This run uses the ASAP7 PDK with modified .lib files. The gates' delay, capacitance and power values were changed, so the results differ from those of the original ASAP7. The other PDK files (.lef, .gds, wire RC) are unchanged.

## src/rtl/snake_head_ctrl.sv

```systemverilog
// rtl/snake_head_ctrl.sv - snake head controller: direction buffering, move ticks, collisions, food score
//
// Ports:
//   clk        system clock
//   reset      asynchronous active-low reset
//   sys        move tick, single-cycle strobe
//   restart    synchronous restart, same values as reset
//   L/U/D/R    direction request levels (priority U > D > L > R)
//   RedPixels  food map, bit i*COLS+j = cell (i,j)
//   GrnPixels  body map, same layout
//   i_head     head row
//   j_head     head column
//   dir        committed direction (0=L 1=U 2=D 3=R)
//   eaten      one-cycle pulse when the head enters a food cell
//   gameOver   high while in OVER
//   score      saturating food count
module snake_head_ctrl #(
    parameter int           ROWS      = 16,
    parameter int           COLS      = 16,
    parameter int           CW        = 5,
    parameter int           WRAP      = 0,
    parameter int           START_I   = 10,
    parameter int           START_J   = 7,
    parameter logic [1:0]   START_DIR = 2'd0,
    parameter int           SCORE_W   = 8
) (
    input  logic                 clk,
    input  logic                 reset,
    input  logic                 sys,
    input  logic                 restart,
    input  logic                 L,
    input  logic                 U,
    input  logic                 D,
    input  logic                 R,
    input  logic [ROWS*COLS-1:0] RedPixels,
    input  logic [ROWS*COLS-1:0] GrnPixels,
    output logic [CW-1:0]        i_head,
    output logic [CW-1:0]        j_head,
    output logic [1:0]           dir,
    output logic                 eaten,
    output logic                 gameOver,
    output logic [SCORE_W-1:0]   score
);

    localparam logic [1:0] DIR_L = 2'd0;
    localparam logic [1:0] DIR_U = 2'd1;
    localparam logic [1:0] DIR_D = 2'd2;
    localparam logic [1:0] DIR_R = 2'd3;

    localparam int NPIX = ROWS * COLS;
    localparam int IW   = (NPIX > 1) ? $clog2(NPIX) : 1;

    localparam logic [CW-1:0]      I_MAX   = CW'(ROWS - 1);
    localparam logic [CW-1:0]      J_MAX   = CW'(COLS - 1);
    localparam logic [CW-1:0]      I_START = CW'(START_I);
    localparam logic [CW-1:0]      J_START = CW'(START_J);
    localparam logic [SCORE_W-1:0] SCORE_SAT = '1;

    typedef enum logic {
        ST_RUN  = 1'b0,
        ST_OVER = 1'b1
    } state_t;

    state_t             r_state, w_state_n;
    logic [1:0]         r_dir, w_dir_n;
    logic [1:0]         r_pend, w_pend_n;
    logic [CW-1:0]      r_i, w_i_n;
    logic [CW-1:0]      r_j, w_j_n;
    logic               r_eaten, w_eaten_n;
    logic [SCORE_W-1:0] r_score, w_score_n;

    logic               w_req_valid;
    logic [1:0]         w_req_dir;
    logic [1:0]         w_cmp_dir;
    logic               w_press_ok;
    logic [CW-1:0]      w_ni, w_nj;
    logic               w_oob;
    logic [IW-1:0]      w_idx;
    logic               w_body, w_food;

    // Request arbitration: U > D > L > R.
    always_comb begin
        w_req_valid = U | D | L | R;
        if (U)      w_req_dir = DIR_U;
        else if (D) w_req_dir = DIR_D;
        else if (L) w_req_dir = DIR_L;
        else        w_req_dir = DIR_R;
    end

    // On a tick cycle the press must be judged against the direction being
    // committed right now (old pend), not the one about to be replaced.
    // The encoding makes the reverse of any direction its bitwise complement.
    always_comb begin
        w_cmp_dir  = sys ? r_pend : r_dir;
        w_press_ok = w_req_valid && (w_req_dir != ~w_cmp_dir);
    end

    // Next head cell from the pending direction. Columns run reversed on the
    // matrix, so L increments j and R decrements it.
    always_comb begin
        w_ni  = r_i;
        w_nj  = r_j;
        w_oob = 1'b0;
        case (r_pend)
            DIR_L: begin
                if (r_j == J_MAX) begin
                    if (WRAP != 0) w_nj = '0;
                    else           w_oob = 1'b1;
                end else begin
                    w_nj = r_j + CW'(1);
                end
            end
            DIR_R: begin
                if (r_j == '0) begin
                    if (WRAP != 0) w_nj = J_MAX;
                    else           w_oob = 1'b1;
                end else begin
                    w_nj = r_j - CW'(1);
                end
            end
            DIR_U: begin
                if (r_i == '0) begin
                    if (WRAP != 0) w_ni = I_MAX;
                    else           w_oob = 1'b1;
                end else begin
                    w_ni = r_i - CW'(1);
                end
            end
            default: begin
                if (r_i == I_MAX) begin
                    if (WRAP != 0) w_ni = '0;
                    else           w_oob = 1'b1;
                end else begin
                    w_ni = r_i + CW'(1);
                end
            end
        endcase
    end

    // When out of range the cell falls back to the current head, which keeps
    // the index inside the maps; w_oob already decides the outcome then.
    always_comb begin
        w_idx  = IW'(w_ni) * IW'(COLS) + IW'(w_nj);
        w_body = GrnPixels[w_idx];
        w_food = RedPixels[w_idx];
    end

    // Next-state and output logic.
    always_comb begin
        w_state_n = r_state;
        w_dir_n   = r_dir;
        w_pend_n  = r_pend;
        w_i_n     = r_i;
        w_j_n     = r_j;
        w_eaten_n = 1'b0;
        w_score_n = r_score;

        if (restart) begin
            w_state_n = ST_RUN;
            w_dir_n   = START_DIR;
            w_pend_n  = START_DIR;
            w_i_n     = I_START;
            w_j_n     = J_START;
            w_score_n = '0;
        end else if (r_state == ST_RUN) begin
            if (sys) begin
                w_dir_n = r_pend;
                if (w_oob || w_body) begin
                    w_state_n = ST_OVER;
                end else begin
                    w_i_n = w_ni;
                    w_j_n = w_nj;
                    if (w_food) begin
                        w_eaten_n = 1'b1;
                        if (r_score != SCORE_SAT) w_score_n = r_score + SCORE_W'(1);
                    end
                end
            end
            if (w_press_ok) w_pend_n = w_req_dir;
        end
    end

    always_ff @(posedge clk or negedge reset) begin
        if (!reset) begin
            r_state <= ST_RUN;
            r_dir   <= START_DIR;
            r_pend  <= START_DIR;
            r_i     <= I_START;
            r_j     <= J_START;
            r_eaten <= 1'b0;
            r_score <= '0;
        end else begin
            r_state <= w_state_n;
            r_dir   <= w_dir_n;
            r_pend  <= w_pend_n;
            r_i     <= w_i_n;
            r_j     <= w_j_n;
            r_eaten <= w_eaten_n;
            r_score <= w_score_n;
        end
    end

    assign i_head   = r_i;
    assign j_head   = r_j;
    assign dir      = r_dir;
    assign eaten    = r_eaten;
    assign gameOver = (r_state == ST_OVER);
    assign score    = r_score;

endmodule

```

## config.mk

```make
export PLATFORM = asap7
export DESIGN_NAME = snake_head_ctrl
export DESIGN_NICKNAME = d
export VERILOG_FILES = /design/src/rtl/snake_head_ctrl.sv
export SDC_FILE = /design/constraint.sdc
export NUM_CORES = 1
export LEC_CHECK = 0
export ABC_AREA = 1
export BC_NLDM_LIB_FILES = /design/modified/asap7sc7p5t_AO_RVT_FF_nldm_211120.lib /design/modified/asap7sc7p5t_INVBUF_RVT_FF_nldm_220122.lib /design/modified/asap7sc7p5t_OA_RVT_FF_nldm_211120.lib /design/modified/asap7sc7p5t_SIMPLE_RVT_FF_nldm_211120.lib /design/modified/asap7sc7p5t_SEQ_RVT_FF_nldm_220123.lib
export BUFFER_PORTS_ARGS = -buffer_cell BUFx4_ASAP7_75t_R
export CORE_MARGIN = 2
export CORE_UTILIZATION = 40
export CORNER = BC
export DETAILED_ROUTE_END_ITERATION = 10
export GPL_TIMING_DRIVEN = 0
export PLACE_DENSITY = 0.72
export SKIP_CTS_REPAIR_TIMING = 1
export SYNTH_ARGS = -nofsm -noshare
export SYNTH_HDL_FRONTEND = slang
export SYNTH_SLANG_ARGS = --single-unit
```

## constraint.sdc

```tcl
# times in ps, capacitances in fF
create_clock -name clk -period 230 [get_ports clk]
set_input_delay 11.5 -clock clk [delete_from_list [all_inputs] [get_ports clk]]
set_output_delay 11.5 -clock clk [all_outputs]
set_load 0.5 [all_outputs]
```

## asap7_excerpts/config.mk

```make
# Some lines of asap7/config.mk
# A value set with ?= is a default, which the design's own settings replace.
export DONT_USE_CELLS          = *x1p*_ASAP7* *xp*_ASAP7*
export DONT_USE_CELLS          += SDF* ICG*
export MIN_ROUTING_LAYER       ?= M2
export MIN_CLK_ROUTING_LAYER   ?= M4
export MAX_ROUTING_LAYER       ?= M7
```

## asap7_excerpts/tech.lef

```lef
# Some lines of asap7/lef/asap7_tech_1x_201209.lef
LAYER M2
  TYPE ROUTING ;
  DIRECTION HORIZONTAL ;
  WIDTH 0.018 ;
  PITCH 0.045 0.036 ;
END M2
LAYER M3
  TYPE ROUTING ;
  DIRECTION VERTICAL ;
  PITCH 0.036 ;
  WIDTH 0.018 ;
END M3
LAYER M4
  TYPE ROUTING ;
  DIRECTION HORIZONTAL ;
  PITCH 0.048 ;
  WIDTH 0.024 ;
END M4
LAYER M5
  TYPE ROUTING ;
  DIRECTION VERTICAL ;
  PITCH 0.048 ;
  WIDTH 0.024 ;
END M5
LAYER M6
  TYPE ROUTING ;
  DIRECTION HORIZONTAL ;
  PITCH 0.064 ;
  WIDTH 0.032 ;
END M6
LAYER M7
  TYPE ROUTING ;
  DIRECTION VERTICAL ;
  PITCH 0.064 ;
  WIDTH 0.032 ;
  TYPE ROUTING ;
  DIRECTION VERTICAL ;
END M7
# Some lines of asap7/lef/asap7sc7p5t_28_R_1x_220121a.lef
SITE asap7sc7p5t
  CLASS CORE ;
  SIZE 0.054 BY 0.270 ;
END asap7sc7p5t
```

## asap7_excerpts/setRC.tcl

```tcl
# Some lines of asap7/setRC.tcl
# kohm/um and fF/um, for estimates until the routed wires are extracted.
set_layer_rc -layer M2 -resistance 4.62311E-02 -capacitance 1.84542E-01
set_layer_rc -layer M3 -resistance 3.63251E-02 -capacitance 1.53955E-01
set_layer_rc -layer M4 -resistance 2.03083E-02 -capacitance 1.89434E-01
set_layer_rc -layer M5 -resistance 1.93005E-02 -capacitance 1.71593E-01
set_layer_rc -layer M6 -resistance 1.18619E-02 -capacitance 1.76146E-01
set_layer_rc -layer M7 -resistance 1.25311E-02 -capacitance 1.47030E-01
set_wire_rc -signal -resistance 3.23151E-02 -capacitance 1.73323E-01
set_wire_rc -clock -resistance 5.13971E-02 -capacitance 1.44549E-01
```

## asap7_excerpts/modified/cells.lib

```liberty
/* modified .lib: these are not the original PDK's values */
/* Excerpt of the modified library that the flow read. It holds, for a selection of cell families,
   the type with the most instances after synthesis of the first run. Some cells of the worst setup
   path after synthesis of the first run are included. Delay tables are given for some arcs of that
   path, cut to the rows and columns near its slews and loads. Further tables are examples, with
   their first few index points only. Units and nominal conditions, the same in each file, are given
   once. Everything else is left out. */
/* /design/modified/asap7sc7p5t_AO_RVT_FF_nldm_211120.lib (modified) */
library (asap7sc7p5t_AO_RVT_FF_nldm_211120) {
  delay_model : table_lookup;
  capacitive_load_unit (1,ff);
  leakage_power_unit : "1pW";
  time_unit : "1ps";
  voltage_unit : "1V";
  nom_voltage : 0.77;
  lu_table_template (delay_template_7x7_x1) {
    variable_1 : input_net_transition;
    variable_2 : total_output_net_capacitance;
  }
  cell (AOI21x1_ASAP7_75t_R) {
    area : 0.11664;
    leakage_power () {
      value : 30.7012;
    }
    pin (Y) {
      direction : output;
      function : "(!A1 * !B) + (!A2 * !B)";
      max_capacitance : 23.04;
      timing () {
        related_pin : "A1";
        timing_sense : negative_unate;
        timing_type : combinational;
        cell_rise (delay_template_7x7_x1) {
          index_1 ("5, 10, 20");
          index_2 ("0.36, 0.72");
          values ( \
            "5.7891, 6.79424", \
            "6.7011, 7.81851", \
            "7.94887, 9.23552" \
          );
        }
      }
    }
    pin (A1) {
      direction : input;
      capacitance : 1.30178;
    }
    pin (A2) {
      direction : input;
      capacitance : 1.14426;
    }
    pin (B) {
      direction : input;
      capacitance : 1.3037;
    }
  }
}
/* /design/modified/asap7sc7p5t_INVBUF_RVT_FF_nldm_220122.lib (modified) */
library (asap7sc7p5t_INVBUF_RVT_FF_nldm_211120) {
  lu_table_template (delay_template_7x7_x1) {
    variable_1 : input_net_transition;
    variable_2 : total_output_net_capacitance;
  }
  power_lut_template (power_template_7x7_x1) {
    variable_1 : input_transition_time;
    variable_2 : total_output_net_capacitance;
  }
  cell (BUFx2_ASAP7_75t_R) {
    area : 0.0729;
    leakage_power () {
      value : 51.3174;
    }
    pin (Y) {
      direction : output;
      function : "A";
      max_capacitance : 92.16;
      timing () {
        related_pin : "A";
        timing_sense : positive_unate;
        timing_type : combinational;
        cell_rise (delay_template_7x7_x1) {
          index_1 ("5, 10, 20");
          index_2 ("5.76, 11.52, 23.04");
          values ( \
            "11.5481, 16.2041, 25.3571", \
            "12.4713, 17.1265, 26.2769", \
            "14.096, 18.7505, 27.9074" \
          );
        }
      }
    }
    pin (A) {
      direction : input;
      capacitance : 0.663598;
    }
  }
  cell (INVx1_ASAP7_75t_R) {
    area : 0.04374;
    leakage_power () {
      value : 15.9819;
    }
    pin (Y) {
      direction : output;
      function : "!A";
      max_capacitance : 46.08;
      internal_power () {
        related_pin : "A";
        rise_power (power_template_7x7_x1) {
          index_1 ("5, 10, 20");
          index_2 ("0.72, 1.44, 2.88");
          values ( \
            "0.17797, 0.183293, 0.18766", \
            "0.171355, 0.174558, 0.1778", \
            "0.173665, 0.174917, 0.175961" \
          );
        }
      }
    }
    pin (A) {
      direction : input;
      capacitance : 0.676879;
    }
  }
  cell (INVx2_ASAP7_75t_R) {
    area : 0.05832;
    pin (Y) {
      direction : output;
      function : "!A";
      max_capacitance : 92.16;
      timing () {
        related_pin : "A";
        timing_sense : negative_unate;
        timing_type : combinational;
        cell_fall (delay_template_7x7_x1) {
          index_1 ("10, 20");
          index_2 ("2.88, 5.76");
          values ( \
            "5.69819, 8.25588", \
            "7.28578, 10.4717" \
          );
        }
      }
    }
    pin (A) {
      direction : input;
      capacitance : 1.30725;
    }
  }
}
/* /design/modified/asap7sc7p5t_OA_RVT_FF_nldm_211120.lib (modified) */
library (asap7sc7p5t_OA_RVT_FF_nldm_211120) {
  lu_table_template (delay_template_7x7_x1) {
    variable_1 : input_net_transition;
    variable_2 : total_output_net_capacitance;
  }
  power_lut_template (power_template_7x7_x1) {
    variable_1 : input_transition_time;
    variable_2 : total_output_net_capacitance;
  }
  cell (OAI21x1_ASAP7_75t_R) {
    area : 0.11664;
    leakage_power () {
      value : 45.7873;
    }
    pin (Y) {
      direction : output;
      function : "(!A1 * !A2) + (!B)";
      max_capacitance : 46.08;
      timing () {
        related_pin : "A2";
        timing_sense : negative_unate;
        timing_type : combinational;
        cell_fall (delay_template_7x7_x1) {
          index_1 ("5, 10, 20");
          index_2 ("0.72, 1.44, 2.88, 5.76");
          values ( \
            "3.86864, 4.80393, 6.63749, 10.2633", \
            "4.43513, 5.43241, 7.27568, 10.9174", \
            "5.2703, 6.39715, 8.42064, 12.1962" \
          );
        }
      }
      internal_power () {
        related_pin : "B";
        when : "(!A1 * A2)";
        rise_power (power_template_7x7_x1) {
          index_1 ("5, 10");
          index_2 ("0.72, 1.44");
          values ( \
            "0.461781, 0.47071", \
            "0.451083, 0.456471" \
          );
        }
      }
    }
    pin (A1) {
      direction : input;
      capacitance : 1.21443;
    }
    pin (A2) {
      direction : input;
      capacitance : 1.05734;
    }
    pin (B) {
      direction : input;
      capacitance : 1.35131;
    }
  }
}
/* /design/modified/asap7sc7p5t_SIMPLE_RVT_FF_nldm_211120.lib (modified) */
library (asap7sc7p5t_SIMPLE_RVT_FF_nldm_250407) {
  lu_table_template (delay_template_7x7) {
    variable_1 : input_net_transition;
    variable_2 : total_output_net_capacitance;
  }
  power_lut_template (power_template_7x7) {
    variable_1 : input_transition_time;
    variable_2 : total_output_net_capacitance;
  }
  cell (AND2x2_ASAP7_75t_R) {
    area : 0.08748;
    cell_leakage_power : 65.8004;
    leakage_power () {
      value : 65.8004;
    }
    pin (Y) {
      direction : output;
      function : "(A * B)";
      max_capacitance : 92.16;
      timing () {
        related_pin : "A";
        timing_sense : positive_unate;
        timing_type : combinational;
        cell_rise (delay_template_7x7) {
          index_1 ("5, 10");
          index_2 ("1.44, 2.88, 5.76");
          values ( \
            "14.0734, 16.4832, 20.6401", \
            "15.0128, 17.4203, 21.5717" \
          );
        }
      }
    }
    pin (A) {
      direction : input;
      capacitance : 0.475043;
    }
    pin (B) {
      direction : input;
      capacitance : 0.484689;
    }
  }
  cell (NAND2x1_ASAP7_75t_R) {
    area : 0.08748;
    cell_leakage_power : 54.7671;
    leakage_power () {
      value : 54.7671;
    }
    pin (Y) {
      direction : output;
      function : "(!A) + (!B)";
      max_capacitance : 46.08;
      timing () {
        related_pin : "B";
        timing_sense : negative_unate;
        timing_type : combinational;
        cell_rise (delay_template_7x7) {
          index_1 ("5, 10");
          index_2 ("1.44, 2.88");
          values ( \
            "6.40031, 9.45344", \
            "7.63562, 10.6955" \
          );
        }
      }
    }
    pin (A) {
      direction : input;
      capacitance : 1.03582;
    }
    pin (B) {
      direction : input;
      capacitance : 1.03733;
    }
  }
  cell (NOR2x1_ASAP7_75t_R) {
    area : 0.08748;
    cell_leakage_power : 25.6888;
    leakage_power () {
      value : 25.6888;
    }
    pin (Y) {
      direction : output;
      function : "(!A * !B)";
      max_capacitance : 46.08;
      timing () {
        related_pin : "B";
        timing_sense : negative_unate;
        timing_type : combinational;
        cell_fall (delay_template_7x7) {
          index_1 ("5, 10, 20");
          index_2 ("0.72, 1.44, 2.88");
          values ( \
            "3.74698, 4.93219, 7.18965", \
            "4.61093, 5.89701, 8.17648", \
            "5.72669, 7.42723, 10.1467" \
          );
        }
      }
      internal_power () {
        related_pin : "B";
        rise_power (power_template_7x7) {
          index_1 ("5, 10, 20");
          index_2 ("0.72, 1.44, 2.88");
          values ( \
            "0.833371, 0.85263, 0.86812", \
            "0.811958, 0.82793, 0.848978", \
            "0.808175, 0.816278, 0.829702" \
          );
        }
      }
    }
    pin (A) {
      direction : input;
      capacitance : 0.980496;
    }
    pin (B) {
      direction : input;
      capacitance : 0.993771;
    }
  }
  cell (OR2x2_ASAP7_75t_R) {
    area : 0.08748;
    cell_leakage_power : 48.0596;
    leakage_power () {
      value : 48.0596;
    }
    pin (Y) {
      direction : output;
      function : "(A) + (B)";
      max_capacitance : 92.16;
      timing () {
        related_pin : "A";
        timing_sense : positive_unate;
        timing_type : combinational;
        cell_rise (delay_template_7x7) {
          index_1 ("5, 10, 20");
          index_2 ("1.44, 2.88, 5.76");
          values ( \
            "11.9983, 13.9768, 17.4645", \
            "13.3093, 15.2826, 18.7769", \
            "15.7802, 17.7534, 21.2384" \
          );
        }
      }
    }
    pin (A) {
      direction : input;
      capacitance : 0.562637;
    }
    pin (B) {
      direction : input;
      capacitance : 0.560601;
    }
  }
  cell (TIEHIx1_ASAP7_75t_R) {
    area : 0.04374;
    cell_leakage_power : 0.492962;
    leakage_power () {
      value : 0.492962;
    }
    pin (H) {
      direction : output;
      function : "1";
    }
  }
  cell (XOR2x2_ASAP7_75t_R) {
    area : 0.16038;
    cell_leakage_power : 88.3232;
    leakage_power () {
      value : 88.3232;
    }
    pin (Y) {
      direction : output;
      function : "(A * !B) + (!A * B)";
      max_capacitance : 92.16;
      timing () {
        related_pin : "A";
        timing_sense : non_unate;
        timing_type : combinational;
        cell_rise (delay_template_7x7) {
          index_1 ("5, 10");
          index_2 ("1.44, 2.88");
          values ( \
            "18.3073, 20.3562", \
            "19.4702, 21.5224" \
          );
        }
      }
    }
    pin (A) {
      direction : input;
      capacitance : 0.866369;
    }
    pin (B) {
      direction : input;
      capacitance : 0.941114;
    }
  }
}
/* /design/modified/asap7sc7p5t_SEQ_RVT_FF_nldm_220123.lib (modified) */
library (asap7sc7p5t_SEQ_RVT_FF_nldm_220123) {
  lu_table_template (delay_template_7x7) {
    variable_1 : input_net_transition;
    variable_2 : total_output_net_capacitance;
  }
  cell (DFFASRHQNx1_ASAP7_75t_R) {
    area : 0.37908;
    leakage_power () {
      value : 72.455;
    }
    pin (QN) {
      direction : output;
      function : "IQN";
      max_capacitance : 46.08;
      timing () {
        related_pin : "CLK";
        timing_sense : non_unate;
        timing_type : rising_edge;
        cell_fall (delay_template_7x7) {
          index_1 ("5, 10");
          index_2 ("5.76, 11.52");
          values ( \
            "58.6455, 74.8027", \
            "60.2419, 76.3985" \
          );
        }
      }
    }
    pin (CLK) {
      direction : input;
      capacitance : 0.437742;
    }
    pin (D) {
      direction : input;
      capacitance : 0.542383;
    }
    pin (RESETN) {
      direction : input;
      capacitance : 0.698531;
    }
    pin (SETN) {
      direction : input;
      capacitance : 1.01308;
    }
    ff (IQN,IQNN) {
      clear : "!SETN";
      clocked_on : "CLK";
      next_state : "!D";
      preset : "!RESETN";
    }
  }
}
```

The following results are with the modified .lib, not the original.
Cells and area after synthesis of the first run, for the excerpt's cell types

Cells by type:

| library cell                  | count | area (um2) |
|---|---|---|
| OAI21x1                       | 478   | 55.754 |
| NOR2x1                        | 360   | 31.493 |
| INVx1                         | 311   | 13.603 |
| AND2x2                        | 135   | 11.810 |
| BUFx2                         | 66    | 4.811 |
| NAND2x1                       | 47    | 4.112 |
| DFFASRHQNx1                   | 24    | 9.098 |
| XOR2x2                        | 14    | 2.245 |
| AOI21x1                       | 11    | 1.283 |
| INVx2                         | 6     | 0.350 |
| OR2x2                         | 3     | 0.262 |
| TIEHIx1                       | 1     | 0.044 |
| types not in the excerpt (22) | 161   | 19.873 |
| all cells                     | 1617  | 154.738 |

Slew, load and delay along the worst setup path after synthesis of the first run

No wires, ideal clock.

Path type: reg-to-reg
Clock arrival at the launching flip-flop: 0.0 ps

Arc by arc:

| library cell | pins      | edge in and out | input slew (ps) | fanout | load capacitance (fF) | arc delay (ps) | arrival at the output (ps) |
|---|---|---|---|---|---|---|---|
| DFFASRHQNx1  | CLK -> QN | rise -> fall    | 0.0             | 6      | 6.44                  | 59.0           | 59.0 |
| NAND2x2      | A -> Y    | fall -> rise    | 45.3            | 3      | 3.40                  | 16.5           | 75.5 |
| INVx2        | A -> Y    | rise -> fall    | 18.4            | 4      | 3.75                  | 8.0            | 83.4 |
| NAND2x1      | B -> Y    | fall -> rise    | 9.9             | 2      | 1.62                  | 8.0            | 91.4 |
| OAI21x1      | A2 -> Y   | rise -> fall    | 12.2            | 3      | 3.18                  | 7.9            | 99.3 |
| NOR2x1       | B -> Y    | fall -> rise    | 12.4            | 1      | 2.46                  | 8.3            | 107.7 |
| NOR3x2       | B -> Y    | rise -> fall    | 12.1            | 7      | 5.34                  | 10.1           | 117.8 |
| INVx1        | A -> Y    | fall -> rise    | 15.1            | 6      | 3.98                  | 12.8           | 130.6 |
| BUFx2        | A -> Y    | rise -> rise    | 19.6            | 10     | 13.51                 | 20.3           | 150.8 |
| OAI21x1      | B -> Y    | rise -> fall    | 25.7            | 1      | 0.98                  | 7.0            | 157.9 |
| NOR2x1       | A -> Y    | fall -> rise    | 8.4             | 1      | 1.21                  | 5.9            | 163.7 |
| OAI21x1      | A1 -> Y   | rise -> fall    | 7.0             | 1      | 1.00                  | 4.2            | 168.0 |
| NAND2x1      | A -> Y    | fall -> rise    | 8.2             | 1      | 1.06                  | 7.5            | 175.4 |
| OAI21x1      | A2 -> Y   | rise -> fall    | 9.1             | 1      | 1.20                  | 5.0            | 180.4 |
| OAI21x1      | A1 -> Y   | fall -> rise    | 8.4             | 1      | 0.99                  | 5.9            | 186.3 |
| NOR2x1       | B -> Y    | rise -> fall    | 7.7             | 1      | 1.20                  | 5.0            | 191.4 |
| OAI21x1      | A1 -> Y   | fall -> rise    | 6.8             | 2      | 3.60                  | 9.8            | 201.2 |
| NOR3x2       | A -> Y    | rise -> fall    | 16.6            | 10     | 11.85                 | 15.1           | 216.3 |
| NOR2x2       | B -> Y    | fall -> rise    | 25.5            | 10     | 10.88                 | 16.2           | 232.5 |
| BUFx6f       | A -> Y    | rise -> rise    | 24.5            | 10     | 11.67                 | 12.5           | 245.0 |
| OAI21x1      | A2 -> Y   | rise -> fall    | 9.3             | 1      | 1.35                  | 5.2            | 250.2 |
| OAI21x1      | B -> Y    | fall -> rise    | 8.6             | 1      | 0.54                  | 3.2            | 253.4 |

Arrival: 253.4 ps
Required time: 214.7 ps
Path slack: -38.8 ps

The following results are with the modified .lib, not the original.
==> results.json, run 1 <==
{
  "status": "complete, but fails checks",
  "violations": "negative setup slack",
  "tightest_slew_ps": 49.6,
  "vias_per_cell": 6.84,
  "wl_per_cell_um": 2.92,
  "clk_latency_ps": 24,
  "synth_comb_area_leader": "compound AO/OA/AOI/OAI gates",
  "grt_usage_pct": 14.1,
  "routed.top_layer": "M5",
  "dp_slack_ps": -71.0,
  "ios": 542,
  "core_area_um2": 381,
  "start_util_pct": 40.6,
  "required_ps": 239,
  "worst_slack_ps": -31.6,
  "drt.antenna.violating_nets": 0,
  "netlist_instances": 1617,
  "gp_congestion": 0.634,
  "die_h_um": 23.7,
  "layout.nets": 2769,
  "die_area_um2": 560,
  "crit_fanout": 10,
  "cp-end-kind": "register",
  "synth-compound-area-share_pct": 42.8,
  "grt_pass1_wl_mm": 9.61,
  "cts_buffers": 3,
  "path_clk_slew_ps": 12,
  "rows": 72,
  "relSlewSlack_pct": 84.5,
  "drive_above_1_share_pct": 42.4,
  "maxSlewViolCount": 0,
  "clockRootBuffer": "BUFx4",
  "via_count": 16351,
  "first_pass_iters": 4,
  "yosysUniqueCellTypes": 34,
  "period_needed_ps": 262,
  "syn_avg_cell_area_um2": 0.0957,
  "timing.final.crit_share_pct": 114,
  "synth-seq-cells": 24,
  "remaining_drc_errors": 0,
  "die_w_um": 23.7,
  "synthXorXnorAreaFrac_pct": 1.55,
  "area_growth_pct": 46.5,
  "cap_violations": 0,
  "drt-initial-drc-count": 158,
  "num_antenna_cells": 0,
  "synthAdderAreaFrac_pct": 0,
  "clock_skew_ps": 2.02,
  "overflow": 0,
  "cts_sinks": 24,
  "grt_pass1_vias": 14849,
  "portBuffers": 541,
  "synth_simple_gate_area_share_pct": 34.5,
  "clk_path_buf_depth": 2,
  "grt_max_degree": 25,
  "cp.arrival_ps": 271,
  "setup_viol": 20,
  "m3WireLength_mm": 2.76,
  "critPathKind": "reg -> reg",
  "hold_violations": 0,
  "yosys_warnings": 1,
  "rsz0062_at_grt": "yes",
  "wl_m2_mm": 2.33,
  "max_freq_mhz": 3820,
  "wl_m4_mm": 1.13,
  "wirelength_mm": 6.97,
  "cts_tree": "built",
  "synth_area_um2": 155,
  "hpwl_mm": 6.00,
  "start_kind": "register",
  "hp-class": "in -> async",
  "htree_levels": 1,
  "seq_area_frac_synth_pct": 5.88
}
[cell families (layout without fill, tap and decap cells)]
| logic type | after synthesis | count (layout) |
|---|---|---|
| AOI/OAI and AO/OA | 563 | 563 |
| other | 1 | 24 |
| xor gates and xnor gates | 15 | 15 |
| DFF | 24 | 24 |
| and+or+nand+nor | 582 | 582 |
| buffers and inverters | 432 | 1040 |
[layout by cell type (no fill, tap or decap), drive strengths merged, types with 11 or more instances in the layout]
cell / instances
TIEHI: 24
OAI22: 21
OAI21: 478
NOR3: 19
NAND2: 52
OA21: 26
BUF: 719
XOR2: 14
DFFASRHQN: 24
NOR2: 365
AOI21: 11
AND2: 136
INV: 321
[through the flow]
step | hold WS (ps) | cell area, µm² | cells | utilization [%] | setup TNS, ps
6_report | 0.767 | 227 | 2392 | 59.5 | -581
5_1_grt | -0.0549 | 227 | 2392 | 59.5 | -728
4_1_cts | -19.1 | 217 | 2329 | 57.0 | -1195
3_5_place_dp | 14.1 | 217 | 2325 | 56.9 | -1181
3_3_place_gp | 14.2 | 217 | 2325 | 56.9 | -1122
2_1_floorplan | -15.3 | 157 | 1640 | - | -481
[layout make-up]
| cell class | count | area [µm²] |
|---|---|---|
| Multi-Input combinational cell | 1160 | 123 |
| Inverter | 320 | 14.4 |
| Clock inverter | 1 | 0.0729 |
| Buffer | 112 | 13.3 |
| Timing Repair Buffer | 604 | 61.3 |
| Sequential cell | 24 | 9.10 |
| Fill cell | 2236 | 154 |
| Tie cell | 24 | 1.05 |
| Tap cell | 144 | 4.20 |
| Clock buffer | 3 | 0.306 |
[per-layer routing]
metal / track usage, % / up-vias
M1: - / 6289
M2: 29.4 / 8334
M3: 24.1 / 1374
M6: 0 / 0
M7: 0 / -
M4: 8.66 / 354
M5: 8.19 / 0
[cells in the mapped netlist]
library cell | number | share of area (%)
DFFASRHQNx1 | 24 | 5.9
OR2x2 | 3 | 0.17
AO22x1 | 2 | 0.17
INVx2 | 6 | 0.23
INVx1 | 311 | 8.8
AOI21x1 | 11 | 0.83
AO221x1 | 2 | 0.19
OAI22x1 | 21 | 2.0
OAI21x1 | 478 | 36
NOR2x2 | 5 | 0.47
OA21x2 | 26 | 1.7
NOR2x1 | 360 | 20
OA221x2 | 4 | 0.60
BUFx6f | 6 | 0.57
AND2x2 | 135 | 7.6
INVx3 | 3 | 0.14
AO21x1 | 9 | 0.51
BUFx3 | 36 | 2.0
NOR3x2 | 3 | 0.57
AOI221x1 | 1 | 0.13
OA211x2 | 9 | 0.68
NAND2x1 | 47 | 2.7
BUFx2 | 66 | 3.1
XOR2x2 | 14 | 1.5
NAND3x1 | 1 | 0.10
OR3x1 | 2 | 0.11
AND2x4 | 1 | 0.094
NAND2x2 | 5 | 0.47
TIEHIx1 | 1 | 0.028
AND3x1 | 3 | 0.17
AND5x1 | 1 | 0.075
BUFx4f | 4 | 0.30
NOR3x1 | 16 | 1.7
XNOR2x2 | 1 | 0.10
[worst max-delay path, cell delays in order, from the launching register on]
cell	delay [ps]
DFFASRHQNx1	43
BUFx8	14
NOR2x2	6
INVx3	5
NAND2x2	9
OR2x2	14
OAI21x1	11
BUFx6f	12
BUFx6f	10
BUFx4f	11
NOR2x1	7
OAI22x1	8
OAI21x1	7
OAI21x1	5
NOR2x1	5
NOR2x1	5
OAI21x1	6
OAI21x1	8
NOR3x2	8
BUFx6f	9
BUFx3	8
OAI21x1	9
OAI21x1	6
[path summary, 6_finish.rpt]
kind                            from        end  slack (ps)  cells past startpoint
setup / recovery           r_pend[0]   score[1]         -32                     22
hold / removal                 reset  r_pend[0]         0.8                      3
setup reg to reg           r_pend[0]   score[1]         -32                     22
hold reg to reg             score[7]   score[7]          42                      1
max in group asynchronous      reset  i_head[1]         201                      3
min in group clk             restart     dir[0]           4                      3
[sequential cells by signal (all words and copies together), names as in the netlist]
| register | count |
|---|---|
| dir | 2 |
| eaten | 1 |
| gameOver | 1 |
| i_head | 5 |
| j_head | 5 |
| r_pend | 2 |
| score | 8 |
Power of run 1 is left out: the tool's default activity adds up to more than one toggle a clock period on the data nets, which glitch-free logic cannot reach.
==> run 2: changes to the inputs <==
--- a/config.mk
+++ b/config.mk
@@ -14,6 +14,7 @@
 export DETAILED_ROUTE_END_ITERATION = 10
 export GPL_TIMING_DRIVEN = 0
 export PLACE_DENSITY = 0.72
+export REMOVE_ABC_BUFFERS = 1
 export SKIP_CTS_REPAIR_TIMING = 1
 export SYNTH_ARGS = -nofsm -noshare
 export SYNTH_HDL_FRONTEND = slang
The following results are with the modified .lib, not the original.
==> run 2 against run 1 <==
  * The run still ends with negative setup slack unresolved
  * Non-clock buffer count up 102
  * Flip-flop and latch count did not move
  * Via count rose by 2.0%
==> results.json, run 2 (synthesis results as in run 1) <==
{
  "remaining_drc_errors": 0,
  "rows": 72,
  "grt_usage_pct": 11.5,
  "whs_ps": 1.08,
  "htree_levels": 1,
  "ios": 542,
  "period_needed_ps": 299,
  "die_area_um2": 560,
  "instances_no_fill": 2498,
  "cp.arrival_ps": 309,
  "place_area_um2": 215,
  "cap_violations": 0,
  "vias_per_cell": 6.68,
  "overflow": 0,
  "tightest_slew_ps": 84.0,
  "hp-class": "in -> async",
  "violations": "negative setup slack",
  "wl_m4_mm": 1.04,
  "grt_max_degree": 63,
  "clk_latency_ps": 24,
  "dp_cells": 2242,
  "setup_viol": 20,
  "start_kind": "register",
  "drt-initial-drc-count": 180,
  "final_common_cell": "BUFx4",
  "relSlewSlack_pct": 73.7,
  "drive_above_1_share_pct": 45.4,
  "m3WireLength_mm": 2.75,
  "hpwl_mm": 4.78,
  "maxSlewViolCount": 0,
  "wl_per_cell_um": 2.60,
  "largest_reg_flops": 8,
  "wirelength_mm": 6.49,
  "grt_pass1_wl_mm": 8.17,
  "via_count": 16675,
  "cp-end-kind": "register",
  "clockRootBuffer": "BUFx4",
  "start_util_pct": 40.6,
  "cts_tree": "built",
  "slowest_stage": "DFFASRHQNx1",
  "layout.nets": 2875,
  "timing.final.crit_share_pct": 130,
  "gp_congestion": 0.575,
  "cts_buffers": 3,
  "hold_violations": 0,
  "area_growth_pct": 58.8,
  "final_cell_mix": "545 x BUFx4, 478 x OAI21x1, 346 x NOR2x1",
  "drt.antenna.violating_nets": 0,
  "num_antenna_cells": 0,
  "status": "complete, but fails checks",
  "path_clk_slew_ps": 12,
  "first_pass_iters": 4,
  "die_w_um": 23.7,
  "worst_slack_ps": -68.7,
  "max_stage_delay_ps": 45,
  "max_freq_mhz": 3350,
  "rsz0062_at_grt": "yes",
  "grt_pass1_vias": 14335,
  "clk_path_buf_depth": 2,
  "path_common_cell": "OAI21x1",
  "die_h_um": 23.7,
  "core_area_um2": 381,
  "portBuffers": 541,
  "finalInstanceArea_um2": 246,
  "clock_skew_ps": 1.45,
  "wl_m2_mm": 2.01,
  "required_ps": 240,
  "crit_fanout": 22,
  "critPathKind": "reg -> reg",
  "cts_sinks": 24
}
[run 2: path summary, 6_finish.rpt]
kind | start | end | slack (ps) | cells after the start
worst max-delay path | j_head[0] | i_head[1] | -69 | 26
worst min-delay path | reset | dir[0] | 1 | 3
worst max register to register | j_head[0] | i_head[1] | -69 | 26
worst min register to register | score[7] | score[7] | 42 | 1
max in group asynchronous | reset | i_head[1] | 199 | 3
min in group clk | restart | score[7] | 3 | 3
[run 2: layout make-up]
class	instances	area, µm²
clock buffers	4	0.423
fillers	2013	135
inverters	320	15.1
multi-input cells	1161	124
flip-flops and latches	24	9.10
well taps	144	4.20
tie cells	24	1.05
repair buffers	818	91.0
repair inverters	3	0.350
[run 2: critical path: cells and delay by family, from the launching register on]
kind | cells | cell delay, ps
buf+inv | 8 | 76
simple gates | 13 | 102
compound gates | 5 | 37
flops | 1 | 45
[run 2: per-stage QoR]
step | worst slack [ps] | setup TNS [ps] | utilization [%]
final | -68.7 | -1280 | 64.5
after global placement | -1220 | -24146 | 54.0
after detailed placement | -209 | -3912 | 56.4
after floorplan | -958 | -18967 | -
after CTS | -209 | -3934 | 56.5
after global routing | -78.3 | -1468 | 64.5
[run 2: layer usage]
metal	share of wire [%]	GRT usage (%)
M2	31	22.4
M3	42	20.0
M4	16	7.44
M5	11	7.64
M6	0	0
M7	0	0
Power of run 2 is left out for the same reason.
